`src/rtl/axi4_lite_cmd_mst_pkg.sv`:
```
// rtl/axi4_lite_cmd_mst_pkg.sv - shared types and constants for the AXI4-Lite command master
// Purpose: FSM state encoding, AXI response codes, and command/response record
//          types sized for the default 4-bit address / 32-bit data configuration.
// Ports:   none (package).
package axi4_lite_cmd_mst_pkg;

  typedef enum logic [2:0] {
    IDLE,
    WR,
    WR_B,
    RD_A,
    RD_D,
    RSP
  } state_t;

  localparam logic [1:0] RESP_OKAY   = 2'b00;
  localparam logic [1:0] RESP_EXOKAY = 2'b01;
  localparam logic [1:0] RESP_SLVERR = 2'b10;
  localparam logic [1:0] RESP_DECERR = 2'b11;

  localparam int CMD_ADDR_W = 4;
  localparam int CMD_DATA_W = 32;

  typedef struct packed {
    logic                    is_wr;
    logic [CMD_ADDR_W-1:0]   addr;
    logic [CMD_DATA_W-1:0]   wdata;
    logic [CMD_DATA_W/8-1:0] wstrb;
  } cmd_t;

  typedef struct packed {
    logic                  is_wr;
    logic [CMD_DATA_W-1:0] rdata;
    logic [1:0]            resp;
  } rsp_t;

endpackage

```
`src/rtl/axi4_lite_cmd_mst.sv`:
```
// rtl/axi4_lite_cmd_mst.sv - single-outstanding AXI4-Lite master driven by a command stream
// Purpose: accepts one read/write command at a time, runs it on the AXI4-Lite
//          master port and returns exactly one response beat.
// Ports:   i_clk/i_async_rst_n       clock, asynchronous active-low reset
//          i_cmd_* / o_cmd_ready     command stream (type, addr, wdata, wstrb)
//          o_rsp_* / i_rsp_ready     response stream (type echo, rdata, resp)
//          o_busy                    high whenever a command is in flight
//          o_m_axi_* / i_m_axi_*     AXI4-Lite master channels (AW, W, B, AR, R)
module axi4_lite_cmd_mst
  import axi4_lite_cmd_mst_pkg::*;
#(
  parameter int ADDR_BIT_WIDTH = 4,
  parameter int DATA_BIT_WIDTH = 32
) (
  input  logic                        i_clk,
  input  logic                        i_async_rst_n,
  input  logic                        i_cmd_valid,
  output logic                        o_cmd_ready,
  input  logic                        i_cmd_is_wr,
  input  logic [ADDR_BIT_WIDTH-1:0]   i_cmd_addr,
  input  logic [DATA_BIT_WIDTH-1:0]   i_cmd_wdata,
  input  logic [DATA_BIT_WIDTH/8-1:0] i_cmd_wstrb,
  output logic                        o_rsp_valid,
  input  logic                        i_rsp_ready,
  output logic                        o_rsp_is_wr,
  output logic [DATA_BIT_WIDTH-1:0]   o_rsp_rdata,
  output logic [1:0]                  o_rsp_resp,
  output logic                        o_busy,
  output logic [ADDR_BIT_WIDTH-1:0]   o_m_axi_awaddr,
  output logic [2:0]                  o_m_axi_awprot,
  output logic                        o_m_axi_awvalid,
  input  logic                        i_m_axi_awready,
  output logic [DATA_BIT_WIDTH-1:0]   o_m_axi_wdata,
  output logic [DATA_BIT_WIDTH/8-1:0] o_m_axi_wstrb,
  output logic                        o_m_axi_wvalid,
  input  logic                        i_m_axi_wready,
  input  logic [1:0]                  i_m_axi_bresp,
  input  logic                        i_m_axi_bvalid,
  output logic                        o_m_axi_bready,
  output logic [ADDR_BIT_WIDTH-1:0]   o_m_axi_araddr,
  output logic [2:0]                  o_m_axi_arprot,
  output logic                        o_m_axi_arvalid,
  input  logic                        i_m_axi_arready,
  input  logic [DATA_BIT_WIDTH-1:0]   i_m_axi_rdata,
  input  logic [1:0]                  i_m_axi_rresp,
  input  logic                        i_m_axi_rvalid,
  output logic                        o_m_axi_rready
);

  // Reset asserts asynchronously but is released two clocks after the pin
  // rises, so no flop leaves reset on a metastable edge.
  logic [1:0] rst_sync_q;
  logic       rst_n_int;

  always_ff @(posedge i_clk or negedge i_async_rst_n) begin
    if (!i_async_rst_n) begin
      rst_sync_q <= 2'b00;
    end else begin
      rst_sync_q <= {rst_sync_q[0], 1'b1};
    end
  end

  assign rst_n_int = rst_sync_q[1];

  state_t                      state_q;
  logic                        cmd_ready_q;
  logic                        awvalid_q, wvalid_q, bready_q, arvalid_q, rready_q;
  logic                        aw_done_q, w_done_q;
  logic                        aw_done_d, w_done_d;
  logic [ADDR_BIT_WIDTH-1:0]   awaddr_q, araddr_q;
  logic [DATA_BIT_WIDTH-1:0]   wdata_q;
  logic [DATA_BIT_WIDTH/8-1:0] wstrb_q;
  logic                        rsp_valid_q, rsp_is_wr_q;
  logic [DATA_BIT_WIDTH-1:0]   rsp_rdata_q;
  logic [1:0]                  rsp_resp_q;

  // AW and W complete independently; a channel counts as done from the cycle
  // its handshake lands, so both finishing together moves straight to WR_B.
  assign aw_done_d = aw_done_q | (awvalid_q & i_m_axi_awready);
  assign w_done_d  = w_done_q  | (wvalid_q  & i_m_axi_wready);

  always_ff @(posedge i_clk or negedge rst_n_int) begin
    if (!rst_n_int) begin
      state_q     <= IDLE;
      cmd_ready_q <= 1'b0;
      awvalid_q   <= 1'b0;
      wvalid_q    <= 1'b0;
      bready_q    <= 1'b0;
      arvalid_q   <= 1'b0;
      rready_q    <= 1'b0;
      aw_done_q   <= 1'b0;
      w_done_q    <= 1'b0;
      awaddr_q    <= '0;
      araddr_q    <= '0;
      wdata_q     <= '0;
      wstrb_q     <= '0;
      rsp_valid_q <= 1'b0;
      rsp_is_wr_q <= 1'b0;
      rsp_rdata_q <= '0;
      rsp_resp_q  <= RESP_OKAY;
    end else begin
      case (state_q)
        IDLE: begin
          cmd_ready_q <= 1'b1;
          if (i_cmd_valid && cmd_ready_q) begin
            cmd_ready_q <= 1'b0;
            awaddr_q    <= i_cmd_addr;
            araddr_q    <= i_cmd_addr;
            wdata_q     <= i_cmd_wdata;
            wstrb_q     <= i_cmd_wstrb;
            if (i_cmd_is_wr) begin
              awvalid_q <= 1'b1;
              wvalid_q  <= 1'b1;
              aw_done_q <= 1'b0;
              w_done_q  <= 1'b0;
              state_q   <= WR;
            end else begin
              arvalid_q <= 1'b1;
              state_q   <= RD_A;
            end
          end
        end
        WR: begin
          if (i_m_axi_awready) awvalid_q <= 1'b0;
          if (i_m_axi_wready)  wvalid_q  <= 1'b0;
          aw_done_q <= aw_done_d;
          w_done_q  <= w_done_d;
          if (aw_done_d && w_done_d) begin
            bready_q <= 1'b1;
            state_q  <= WR_B;
          end
        end
        WR_B: begin
          if (i_m_axi_bvalid) begin
            bready_q    <= 1'b0;
            rsp_valid_q <= 1'b1;
            rsp_is_wr_q <= 1'b1;
            rsp_rdata_q <= '0;
            rsp_resp_q  <= i_m_axi_bresp;
            state_q     <= RSP;
          end
        end
        RD_A: begin
          if (i_m_axi_arready) begin
            arvalid_q <= 1'b0;
            rready_q  <= 1'b1;
            state_q   <= RD_D;
          end
        end
        RD_D: begin
          if (i_m_axi_rvalid) begin
            rready_q    <= 1'b0;
            rsp_valid_q <= 1'b1;
            rsp_is_wr_q <= 1'b0;
            rsp_rdata_q <= i_m_axi_rdata;
            rsp_resp_q  <= i_m_axi_rresp;
            state_q     <= RSP;
          end
        end
        RSP: begin
          if (i_rsp_ready) begin
            rsp_valid_q <= 1'b0;
            cmd_ready_q <= 1'b1;
            state_q     <= IDLE;
          end
        end
        default: state_q <= IDLE;
      endcase
    end
  end

  assign o_cmd_ready     = cmd_ready_q;
  assign o_rsp_valid     = rsp_valid_q;
  assign o_rsp_is_wr     = rsp_is_wr_q;
  assign o_rsp_rdata     = rsp_rdata_q;
  assign o_rsp_resp      = rsp_resp_q;
  assign o_busy          = (state_q != IDLE);
  assign o_m_axi_awaddr  = awaddr_q;
  assign o_m_axi_awprot  = 3'b000;
  assign o_m_axi_awvalid = awvalid_q;
  assign o_m_axi_wdata   = wdata_q;
  assign o_m_axi_wstrb   = wstrb_q;
  assign o_m_axi_wvalid  = wvalid_q;
  assign o_m_axi_bready  = bready_q;
  assign o_m_axi_araddr  = araddr_q;
  assign o_m_axi_arprot  = 3'b000;
  assign o_m_axi_arvalid = arvalid_q;
  assign o_m_axi_rready  = rready_q;

endmodule

```
`config.mk`:
```
export PLATFORM = asap7
export DESIGN_NAME = axi4_lite_cmd_mst
export DESIGN_NICKNAME = d
export VERILOG_FILES = /design/src/rtl/axi4_lite_cmd_mst_pkg.sv /design/src/rtl/axi4_lite_cmd_mst.sv
export SDC_FILE = /design/constraint.sdc
export NUM_CORES = 1
export LEC_CHECK = 0
export BUFFER_PORTS_ARGS = -buffer_cell BUFx2_ASAP7_75t_R
export CAP_MARGIN = 20
export CORE_ASPECT_RATIO = 0.5
export CORE_MARGIN = 1.5
export CORE_UTILIZATION = 50
export CORNER = TC
export DETAILED_ROUTE_END_ITERATION = 16
export PLACE_DENSITY_LB_ADDON = 0.1
export REMOVE_ABC_BUFFERS = 1
export SLEW_MARGIN = 20
export SYNTH_ARGS = -nofsm -noshare
export SYNTH_HDL_FRONTEND = slang
export SYNTH_SLANG_ARGS = --single-unit
```
`constraint.sdc`:
```
# times in ps, capacitances in fF
create_clock -name i_clk -period 300 [get_ports i_clk]
set_input_delay 30 -clock i_clk [delete_from_list [all_inputs] [get_ports i_clk]]
set_output_delay 30 -clock i_clk [all_outputs]
set_load 0.5 [all_outputs]
```
* After elaboration in Yosys (flattened, before gate mapping)
Cells that the tools add are included.
** Word-level totals
- Input bits :: 86
- Output and inout port bits :: 93
- Logic and storage cells :: 100
- Register bits after elaboration :: 89
** Cells by class
- Bitwise operators :: 4
- Reduce and logical (&&, ||, !) cells :: 22
- Muxes and demuxes :: 42
- Eq/ne operators :: 15
** Operators by type and width (number)
- two-way mux 32 bit :: 2
- one-hot mux 32 bit (2 select lines) :: 1
- != test 2 bit (second input constant) :: 10
- two-way mux 1 bit :: 18
- two-way mux 3 bit :: 6
- one-hot mux 1 bit (2 select lines) :: 9
- one-hot mux 3 bit (6 select lines) :: 1
- AND reduction 4 bit :: 4
- AND reduction 3 bit :: 4
- nonzero test 2 bit :: 6
- equality test 3 x 2 -> 1 bit (second input constant) :: 2
- equality test 3 bit (second input constant) :: 2
- two-way mux 2 bit :: 3
- AND reduction 6 bit :: 1
- nonzero test 3 bit :: 2
- one-hot mux 2 bit (2 select lines) :: 1
- AND reduction 2 bit :: 2
- equality test 3 x 1 -> 1 bit (second input constant) :: 1
- zero test 3 bit :: 1
- one-hot mux 1 bit (3 select lines) :: 1
- AND 1 bit :: 2
- logical AND 1 bit :: 2
- OR 1 bit :: 2

* Logic depth before layout (Yosys ltp)
Gate-level depths: netlist of the first run.
- Depth in word-level cells :: 5
- Gate-level depth with buffers :: 6
- Mapped depth without buffers :: 5

* Worst setup path before layout of the first run
OpenSTA, ideal clock, no wires.
- Kind :: reg2reg
- Start point :: reg state_q[0]
- End point :: reg state_q[0]
- Setup time :: 8.5 ps
- Path slack :: 59.0 ps
- Arrival time :: 232.5 ps
- Cell stages (with the launch flop) :: 7
- Data required time :: 291.5 ps
- Path buffers :: 1
- Clock period less this slack :: 241.0 ps
- Path through :: DFFASRHQNx1 -> BUFx6f -> NAND2x1 -> AO21x2 -> AOI21x1 -> OR4x1 -> OA211x2
** On the way
- Word-level cells in the longest chain between the ends :: 3
- Elaborated cells between the ends (all ways) :: 14
- Classes of those cells :: eq/ne: 11; mux: 1; reduce/logical: 2
** RTL lines
- start: declaration :: RTL line axi4_lite_cmd_mst.sv:65 : state_t state_q;
- start signal: assignment :: RTL line axi4_lite_cmd_mst.sv:84 : state_q <= IDLE;
- start signal: assignment :: RTL line axi4_lite_cmd_mst.sv:116 : state_q <= WR;
- start signal: assignment :: RTL line axi4_lite_cmd_mst.sv:119 : state_q <= RD_A;
- equality test 3 x 1 -> 1 bit (tied with other cells) :: RTL line axi4_lite_cmd_mst.sv:102 : case (state_q)
- != test 2 bit (no line)
- AND reduction 6 bit (no line)
Parallel ways exist; a longest one is shown, timed or not.
A chain may end at the register's enable or synchronous reset.

* Final worst setup path of the first run
- Start point :: reg state_q[0]
- End point :: reg wdata_q[11], in the netlist o_m_axi_wdata[11]
** On the way
- Word-level cells in the longest chain between the ends :: 2
** RTL lines
- zero test 3 bit :: RTL line axi4_lite_cmd_mst.sv:102
- AND reduction 2 bit (no line)
- end signal: assignment :: RTL line axi4_lite_cmd_mst.sv:109 : wdata_q <= i_cmd_wdata;
- end: declaration :: RTL line axi4_lite_cmd_mst.sv:71 : logic [DATA_BIT_WIDTH-1:0] wdata_q;
Every way passes these cells.

==> impl_metrics.csv, run 1 <==
group,metric,value,unit
critical_path,worstReg2RegEnd,"o_m_axi_wdata[11]",
power,power.internal,1126,uW
sta,min_period,272.1,ps
global_routing,grt_use_total,9.311,%
sta,hold_violations,0,
final_layout,layout.nets,872,
cts,cts_num_sinks,89,
drt,ant_nets,0,
drt,viasPerCell,6.057,
final_layout,antenna_cells,0,
final_layout,regArea,33.74,um2
yosys,synthArstFlopShare,100.0,%
min_path,hold_path.startpoint,"i_m_axi_rdata[16]",
critical_path,crit_required,360,ps
cts,postCtsResizedCells,0,
critical_path,critPathLaunchType,"register",
drt,drc,0,
critical_path,path_max_fanout,18,
final_layout,final_cell_mix,"BUFx2 (304), TIEHIx1 (90), DFFASRHQNx1 (89)",
power,power_density,19890,mW/mm2
yosys,synth-compound-area-share,18.57,%
sta,setup_viol,0,
drt,wl,1538,um
sta,fmax,3.675,GHz
cts,cts_buffers,9,
drt,wl_per_cell,1.820,um
critical_path,r2r_slack,28,ps
power,leakage,0.05740,uW
critical_path,crit_arrival,333,ps
global_routing,grt_pass1_wl,2362,um
power,p_seq_share,40.6,%
min_path,worstHoldPathCells,3,
sta,post-route-period-util,90.71,%
run,max_cap_viol_count,0,
power,p_switching,595.6,uW
final_layout,multi_input_area,17.47,um2
sta,finClkSkew,3.553,ps
global_routing,busiest_layer,"M2",
cts,cts_setup_buffers,0,
sta,tightest_slew,124.1,ps
drt,drtIter0Drc,148,
power,p_sw_share,34.58,%
sta,slew_viol_final,0,
critical_path,critical_path.endpoint_type,"register",
critical_path,path_class,"reg -> reg",
yosys,synth_xor_area_share,0,%
placement,portBuffers,172,
yosys,synth_comb_area_leader,"compound AO/OA/AOI/OAI gates",
cts,clock-root-buffer,"BUFx4",
die,dieArea,196.0,um2
cts,clkTransAtPathRegs,26,ps
power,pwr-share-comb,47.5,%
die,die_width,18.36,um
global_routing,m3_usage,18.32,%
yosys,synthCells,395,
power,peakVddDrop,7.169,mV
critical_path,reg2regPathDepth,6,
run_status,status,"completed",
cts,cts_tree,"done",
yosys,synth_cell_types,26,
die,rows,27,
die,ioPinCount,179,
die,core-area,111.8,um2
global_routing,gr-usage-m2,19.92,%
final_layout,final_util,77.45,%
drt,dr_total_vias,5118,
sta,slew_headroom,61.23,%
global_routing,gr-usage-m4,3.786,%
final_layout,area_growth,46.86,%
drt,firstDrtPassIters,4,
cts,cts-root-to-sink-buffers,2,
final_layout,fillers,551,
yosys,synthSimpleGateAreaFrac,11.05,%
die,die_h,10.68,um
placement,place_congestion,0.5522,
yosys,yosysWarnings,1,
yosys,synth_ff_type,"DFFASRHQNx1",
critical_path,cp_common_cell,"AND3x1",
power,power.total,1722,uW
global_routing,gr-total-overflow,0,
power,clock_power_share,11.9,%
cts,hold_buffers,112,
min_path,min_path_type,"in -> reg",
yosys,synth_area_leaders,"DFFASRHQNx1 (57%), INVx1 (6.6%), AO21x1 (6.5%)",
placement,hpwl,1086,um
yosys,avgSynthCellArea,0.1493,um2
cts,clkLatencyLatePin,64,ps
yosys,netlist.area_leader.share,57.22,%
global_routing,grt_max_degree,39,
global_routing,grt_pass1_vias,4825,
critical_path,slowest_delay,92,ps
critical_path,r2r-start,"state_q[0]",
yosys,ys_seq_area_share,57.22,%
critical_path,cp_cell_sequence,"AND3x1 > AND3x1 > BUFx6f > BUFx3 > NOR2x1 > AO21x1",
sta,grt_setup_unrepaired,"false",
yosys,synth_seq_cells,89,
yosys,synthAdderAreaFrac,0,%
yosys,post-synth-top-area-cell,"DFFASRHQNx1",
die,start_util,52.74,%
critical_path,slowest_stage,"DFFASRHQNx1",
yosys,syn-cell-area,58.96,um2
final_layout,final_common_cell,"BUFx2",
min_path,worstHoldEndpoint,"o_rsp_rdata[16]",
cts,htree_levels,3,
final_layout,drive_gt1_share,46.02,%
## metal layers
layer | part of all wire [%] | up-vias | wire length [um]
M1 | - | 1945 | -
M2 | 33 | 2630 | 501
M3 | 48 | 427 | 736
M4 | 12 | 116 | 186
M5 | 7.3 | 0 | 113
M6 | 0 | 0 | 0
M7 | 0 | - | 0
## sequential cells by signal, indices dropped and copies added, names as in the netlist
signal / count
o_m_axi_wdata: 32
o_rsp_rdata: 32
o_m_axi_araddr: 4
o_m_axi_wstrb: 4
state_q: 3
o_rsp_resp: 2
rst_sync_q: 2
aw_done_q: 1
o_cmd_ready: 1
o_m_axi_arvalid: 1
o_m_axi_awvalid: 1
o_m_axi_bready: 1
o_m_axi_rready: 1
o_m_axi_wvalid: 1
o_rsp_is_wr: 1
o_rsp_valid: 1
w_done_q: 1
## power groups by stage
| stage | clock network, uW | registers, uW | logic (uW) |
|---|---|---|---|
| 6_report | 205 | 699 | 818 |
| 3_3_place_gp | 0 | 707 | 777 |
| 4_1_cts | 208 | 697 | 815 |
| 2_1_floorplan | 0 | 705 | 485 |
| 3_5_place_dp | 0 | 708 | 788 |
| 5_1_grt | 218 | 709 | 864 |
## critical path, delay by kind of cell (launching register included)
family	cells	cell delay (ps)
flops	1	92
simple gates	3	85
buf+inv	2	61
compound gates	1	24
## final cells by class
type                       count  share of cell area [%]
sequential                    89                   38.96
timing repair buffer         318                   27.50
multi-input combinational    179                   20.17
tie                           96                   4.849
inverter                      93                   4.782
tap                           54                   1.818
clock buffer                  12                   1.549
clock inverter                 4                  0.3704
## stage by stage
stage / TNS (ps) / instances / setup WS [ps] / cell area (um2) / hold WS [ps]
6_report: 0 / 845 / 27.87 / 86.59 / 3.456
5_1_grt: 0 / 845 / 16.90 / 86.59 / 0.004843
4_1_cts: 0 / 826 / 28.98 / 85.21 / 0.1257
3_5_place_dp: 0 / 698 / 33.60 / 75.38 / 23.45
3_3_place_gp: 0 / 698 / 36.37 / 75.38 / 23.17
2_1_floorplan: -9435 / 457 / -234.5 / 59.53 / 8.837
## how the worst max path moves through the flow
stage,startpoint,endpoint,cells past startpoint
final,state_q[0],o_m_axi_wdata[11],6
after global placement,state_q[0],o_m_axi_wdata[3],6
after CTS,state_q[0],o_m_axi_wdata[11],6
after detailed placement,state_q[0],o_m_axi_wstrb[2],6
after global routing,state_q[0],o_m_axi_wdata[19],6
after floorplan,state_q[0],aw_done_q,4
## cell usage after synthesis (5+ instances only)
cell,n
AND3x1,8
AO21x1,44
OA21x2,12
BUFx6f,5
OR3x1,6
AND2x2,6
AOI21x1,5
DFFASRHQNx1,89
INVx1,89
NAND2x1,8
BUFx3,6
AO32x1,32
BUFx2,17
OAI21x1,6
NOR2x1,40
## kinds of logic after synthesis
group / count (synthesis)
simple gates: 73
other cells: 2
buf+inv: 125
compound gates: 106
flops: 89
Note: power is estimated with default switching activity, not from simulation.
==> inputs of run 2 (changes only) <==
--- a/config.mk
+++ b/config.mk
@@ -13,7 +13,6 @@
 export CORNER = TC
 export DETAILED_ROUTE_END_ITERATION = 16
 export PLACE_DENSITY_LB_ADDON = 0.1
-export REMOVE_ABC_BUFFERS = 1
 export SLEW_MARGIN = 20
 export SYNTH_ARGS = -nofsm -noshare
 export SYNTH_HDL_FRONTEND = slang
==> run 2 against run 1 <==
  * Global-route usage down 0.23 points
  * Non-clock buffer count increased by 3
  * Worst setup slack lost 12 ps
  * Worst hold slack got worse by 0.96 ps
  * Core utilization up 0.59 points
  * Routed wire length is 4.2% lower
  * Cell count is 0.36% higher
  * Combinational power rose by 2.9%
  * Critical path depth down 2
  * Clock skew grew 1.2 ps
  * First-iteration DRC count fell by 3.4%
  * Register-to-register slack got worse by 12 ps
  * Critical path type unchanged
  * Highest routed layer unchanged
==> impl_metrics.csv, run 2 (synthesized netlist as in run 1, its figures left out) <==
group,metric,value,unit
min_path,min_path_type,"in -> reg",
drt,wl_per_cell,1.737,um
placement,place_ws,28.73,ps
sta,setup_viol,0,
critical_path,crit_arrival,331,ps
power,power.total,1737,uW
sta,post-route-period-util,94.86,%
min_path,worstHoldPathCells,4,
critical_path,critPathLaunchType,"register",
critical_path,path_max_fanout,81,
global_routing,gr-total-overflow,0,
drt,ant_nets,0,
run,max_cap_viol_count,0,
final_layout,drive_gt1_share,46.22,%
die,rows,27,
cts,clkTransAtPathRegs,28,ps
critical_path,cp_cell_sequence,"AND3x1 > AND3x1 > BUFx24 > OA21x2",
power,power_density,19910,mW/mm2
global_routing,grt_use_total,9.078,%
cts,cts-root-to-sink-buffers,2,
sta,whs,2.493,ps
die,start_util,52.74,%
final_layout,final_cell_mix,"BUFx2 (306), TIEHIx1 (90), DFFASRHQNx1 (89)",
critical_path,r2r-start,"state_q[2]",
cts,clkLatencyLatePin,65,ps
critical_path,slowest_delay,81,ps
sta,setup_slack,15.43,ps
final_layout,fillers,538,
power,peakVddDrop,6.378,mV
drt,viasPerCell,5.971,
drt,dr_total_vias,5063,
final_layout,layout.nets,875,
sta,finClkSkew,4.748,ps
sta,fmax,3.514,GHz
sta,min_period,284.6,ps
critical_path,reg2regPathDepth,4,
critical_path,cp_common_cell,"AND3x1",
drt,drtIter0Drc,143,
die,die_width,18.36,um
die,ioPinCount,179,
cts,cts_buffers,9,
critical_path,startpoint,"state_q[2]",
cts,cts_tree,"done",
drt,firstDrtPassIters,4,
placement,portBuffers,172,
critical_path,crit_required,347,ps
critical_path,critical_path.endpoint_type,"register",
cts,htree_levels,3,
sta,slew_viol_final,0,
critical_path,critPathCapture,"o_m_axi_wdata[4]",
sta,tightest_slew,133.8,ps
power,leakage,0.05813,uW
sta,slew_headroom,58.19,%
sta,hold_violations,0,
placement,place_congestion,0.5423,
die,dieArea,196.0,um2
cts,postCtsResizedCells,0,
critical_path,path_class,"reg -> reg",
sta,grt_setup_unrepaired,"false",
drt,wl,1473,um
cts,clock-root-buffer,"BUFx4",
critical_path,worstReg2RegEnd,"o_m_axi_wdata[4]",
final_layout,regArea,33.74,um2
critical_path,r2r_slack,15,ps
cts,cts_num_sinks,89,
final_layout,multi_input_area,17.47,um2
drt,drc,0,
global_routing,grt_max_degree,82,
final_layout,final_common_cell,"BUFx2",
critical_path,slowest_stage,"DFFASRHQNx1",
die,die_h,10.68,um
die,core-area,111.8,um2
global_routing,grt_pass1_vias,4731,
run_status,status,"completed",
final_layout,area_growth,47.97,%
placement,hpwl,1029,um
final_layout,antenna_cells,0,
global_routing,grt_pass1_wl,2306,um
sta,finalSetupTns,0,ps
==> run 2: changes by cell type in the layout (fill, tap and decap cells not counted), sizes merged <==
cell,before,now
CKINVDC,0,1
BUF,330,332
==> run 2: worst min path at each step <==
stage                       from              end  slack, ps
2_1_floorplan      i_async_rst_n    rst_sync_q[0]          9
3_3_place_gp       i_async_rst_n    rst_sync_q[0]         23
3_5_place_dp       i_async_rst_n    rst_sync_q[0]         23
4_1_cts        i_m_axi_rdata[22]  o_rsp_rdata[22]       0.04
5_1_grt         i_m_axi_rdata[0]   o_rsp_rdata[0]       -0.3
6_report         i_m_axi_arready   o_m_axi_rready          2
==> run 2: layout make-up <==
class | instances | share of cell area, %
sequential | 89 | 38.67
timing repair buffer | 321 | 27.82
multi-input combinational | 179 | 20.02
tie | 96 | 4.813
inverter | 93 | 4.746
tap | 54 | 1.805
clock buffer | 11 | 1.370
clock inverter | 5 | 0.7520
==> run 2: power by group <==
part | total [uW] | switching (uW) | internal, uW
clock | 204 | 123 | 80.3
combinational | 842 | 374 | 468
sequential | 691 | 101 | 590
==> run 2: through the flow <==
step                      util (%)  instance area, um2  cells
after floorplan                  -               63.07    489
final                        78.04               87.25    848
after detailed placement     67.32               75.26    694
after global placement       67.32               75.26    694
after global routing         78.04               87.25    848
after CTS                    76.86               85.93    831
==> run 2: metal layers <==
layer | up-vias | GRT usage (%) | routed length [um]
M1 | 1951 | - | -
M5 | 0 | 3.685 | 111
M2 | 2602 | 19.28 | 495
M6 | 0 | 0 | 0
M4 | 117 | 3.590 | 164
M7 | - | 0 | 0
M3 | 393 | 17.98 | 702
==> run 2: what timing repair did <==
item	CTS	global route
hold buffers	121	12
setup buffers	0	5
setup endpoints to repair	0	11
hold endpoints to repair	77	12
==> run 2: critical path: cells and delay by family, from the launching register on <==
family / cells / cell delay [ps]
AOI/OAI and AO/OA: 1 / 42
DFF: 1 / 81
buffers and inverters: 1 / 32
and+or+nand+nor: 2 / 72
==> inputs of run 3 (changes only) <==
--- a/config.mk
+++ b/config.mk
@@ -13,6 +13,7 @@
 export CORNER = TC
 export DETAILED_ROUTE_END_ITERATION = 16
 export PLACE_DENSITY_LB_ADDON = 0.1
+export SETUP_SLACK_MARGIN = 40.0
 export SLEW_MARGIN = 20
 export SYNTH_ARGS = -nofsm -noshare
 export SYNTH_HDL_FRONTEND = slang
==> run 3 against run 2 <==
  * Die area unchanged
  * Critical path depth increased by 1
  * Largest cell class unchanged
  * Combinational power is 2% higher
  * Core utilization is 0.12 points higher
  * Critical path type unchanged
  * Fmax increased by 9.9%
  * Clock-buffer cell count decreased by 1
  * Cell count is 0.83% higher
  * Largest power group unchanged
  * Sequential share of layout area is 0.058 points lower
==> impl_metrics.csv, run 3 (synthesized netlist as in run 1, its figures left out) <==
group,metric,value,unit
run_status,status,"completed",
critical_path,crit_arrival,319,ps
final_layout,stdcell_area,87.38,um2
drt,firstDrtPassIters,4,
power,p_seq_share,39.6,%
global_routing,gr-total-overflow,0,
cts,clkLatencyLatePin,66,ps
cts,cts_tree,"done",
power,leakage,0.05833,uW
cts,clock-root-buffer,"BUFx4",
critical_path,critPathLaunchType,"register",
placement,place_congestion,0.5594,
drt,drc,0,
critical_path,crit_required,360,ps
die,ioPinCount,179,
die,dieArea,196.0,um2
sta,slew_viol_final,0,
drt,wl_m3,754,um
sta,tightest_slew,95.20,ps
drt,drtIter0Drc,140,
drt,wl_m2,505,um
sta,post-route-period-util,86.30,%
final_layout,drive_gt1_share,46.94,%
final_layout,final_common_cell,"BUFx2",
sta,finalSetupTns,0,ps
drt,viasPerCell,6.132,
run,max_cap_viol_count,0,
critical_path,r2r_slack,41,ps
critical_path,slowest_delay,80,ps
global_routing,grt_use_total,9.411,%
die,core-area,111.8,um2
placement,placed_area,75.00,um2
sta,fmax,3.862,GHz
sta,min_period,258.9,ps
cts,cts_num_sinks,89,
final_layout,layout.nets,882,
placement,hpwl,1039,um
sta,finClkSkew,5.642,ps
drt,wl,1532,um
die,rows,27,
sta,grt_setup_unrepaired,"true",
cts,cts-root-to-sink-buffers,2,
final_layout,instances_no_fill,855,
drt,dr_total_vias,5243,
critical_path,path_max_fanout,18,
cts,clkTransAtPathRegs,30,ps
critical_path,cp_cell_sequence,"AND3x1 > AND3x2 > BUFx4f > NOR2x1 > AO21x1",
final_layout,regArea,33.74,um2
critical_path,path_class,"reg -> reg",
drt,ant_nets,0,
die,start_util,52.74,%
cts,cts_buffers,9,
die,die_width,18.36,um
global_routing,grt_pass1_wl,2382,um
die,die_h,10.68,um
power,clock_power_share,11.1,%
drt,wl_per_cell,1.792,um
power,p_sw_share,35.04,%
min_path,min_path_type,"in -> reg",
final_layout,antenna_cells,0,
critical_path,critical_path.endpoint_type,"register",
drt,m4WireLength,153,um
sta,hold_violations,0,
global_routing,grt_pass1_vias,4912,
power,power.total,1738,uW
final_layout,area_growth,48.19,%
global_routing,grt_max_degree,48,
power,pwr-share-comb,49.3,%
placement,placed_cells,697,
final_layout,final_cell_mix,"BUFx2 (307), TIEHIx1 (90), DFFASRHQNx1 (89)",
power,p_switching,609.0,uW
cts,htree_levels,3,
power,power.internal,1129,uW
critical_path,slowest_stage,"DFFASRHQNx1",
final_layout,fillers,563,
sta,slew_headroom,70.25,%
sta,setup_viol,0,
final_layout,multi_input_area,17.60,um2
power,peakVddDrop,6.227,mV
power,power_density,19890,mW/mm2
placement,portBuffers,172,
## run 3: cell count changes in the layout (fill, tap and decap cells not counted), sizes merged
cell	delta
BUF	+6
CKINVDC	-1
INV	+2
## run 3: cell type report
type	count	share of cell area (%)
Sequential cell	89	38.61
Clock inverter	6	0.6007
Tap cell	54	1.802
Timing Repair Buffer	328	28.17
Tie cell	96	4.806
Inverter	93	4.739
Multi-Input combinational cell	179	20.14
Clock buffer	10	1.135
## run 3: timing repair
action                                 4_1_cts  5_1_grt
hold buffers                               122       12
setup endpoints to repair                   71       62
pin swaps                                    1        4
gates resized for setup                      0       11
setup buffers                                5        3
endpoints found under the hold margin       77       12
## run 3: worst paths after layout
path / start / to / cells after the start
worst max-delay path: state_q[1] / o_m_axi_wdata[17] / 5
worst max register to register: state_q[1] / o_m_axi_wdata[17] / 5
worst min-delay path: i_m_axi_arready / o_m_axi_rready / 4
worst min register to register: rst_sync_q[0] / rst_sync_q[1] / 1
max in group asynchronous: rst_sync_q[1] / aw_done_q / 2
min in group asynchronous: i_async_rst_n / rst_sync_q[0] / 5
## run 3: power by group through the flow
stage / registers [uW] / logic, uW / clock network, uW
finish: 689 / 856 / 193
global route: 699 / 906 / 205
CTS: 687 / 833 / 196
detailed placement: 704 / 781 / 0
global placement: 702 / 772 / 0
floorplan: 691 / 554 / 0
## run 3: routing by layer
metal	track usage (%)	share of wire, %	up-vias
M1	-	-	1965
M2	19.55	33	2711
M3	19.33	49	432
M4	3.374	10	133
M5	3.793	7.6	2
M6	0	0	0
M7	0	0	-
## run 3: through the flow
| stage | utilization, % | hold WS (ps) | setup WS [ps] |
|---|---|---|---|
| detailed placement | 67.08 | 22.81 | 28.05 |
| finish | 78.16 | 0.9948 | 41.09 |
| global route | 78.16 | 0.003157 | 36.85 |
| CTS | 76.79 | 0.04950 | 37.29 |
| floorplan | - | 8.837 | 59.01 |
| global placement | 67.08 | 22.55 | 29.97 |
## run 3: worst max-delay path, delay by kind of cell (launching register included)
kind / cells / cell delay [ps]
and+or+nand+nor: 3 / 100
buffers and inverters: 1 / 42
AOI/OAI and AO/OA: 1 / 24
DFF: 1 / 80
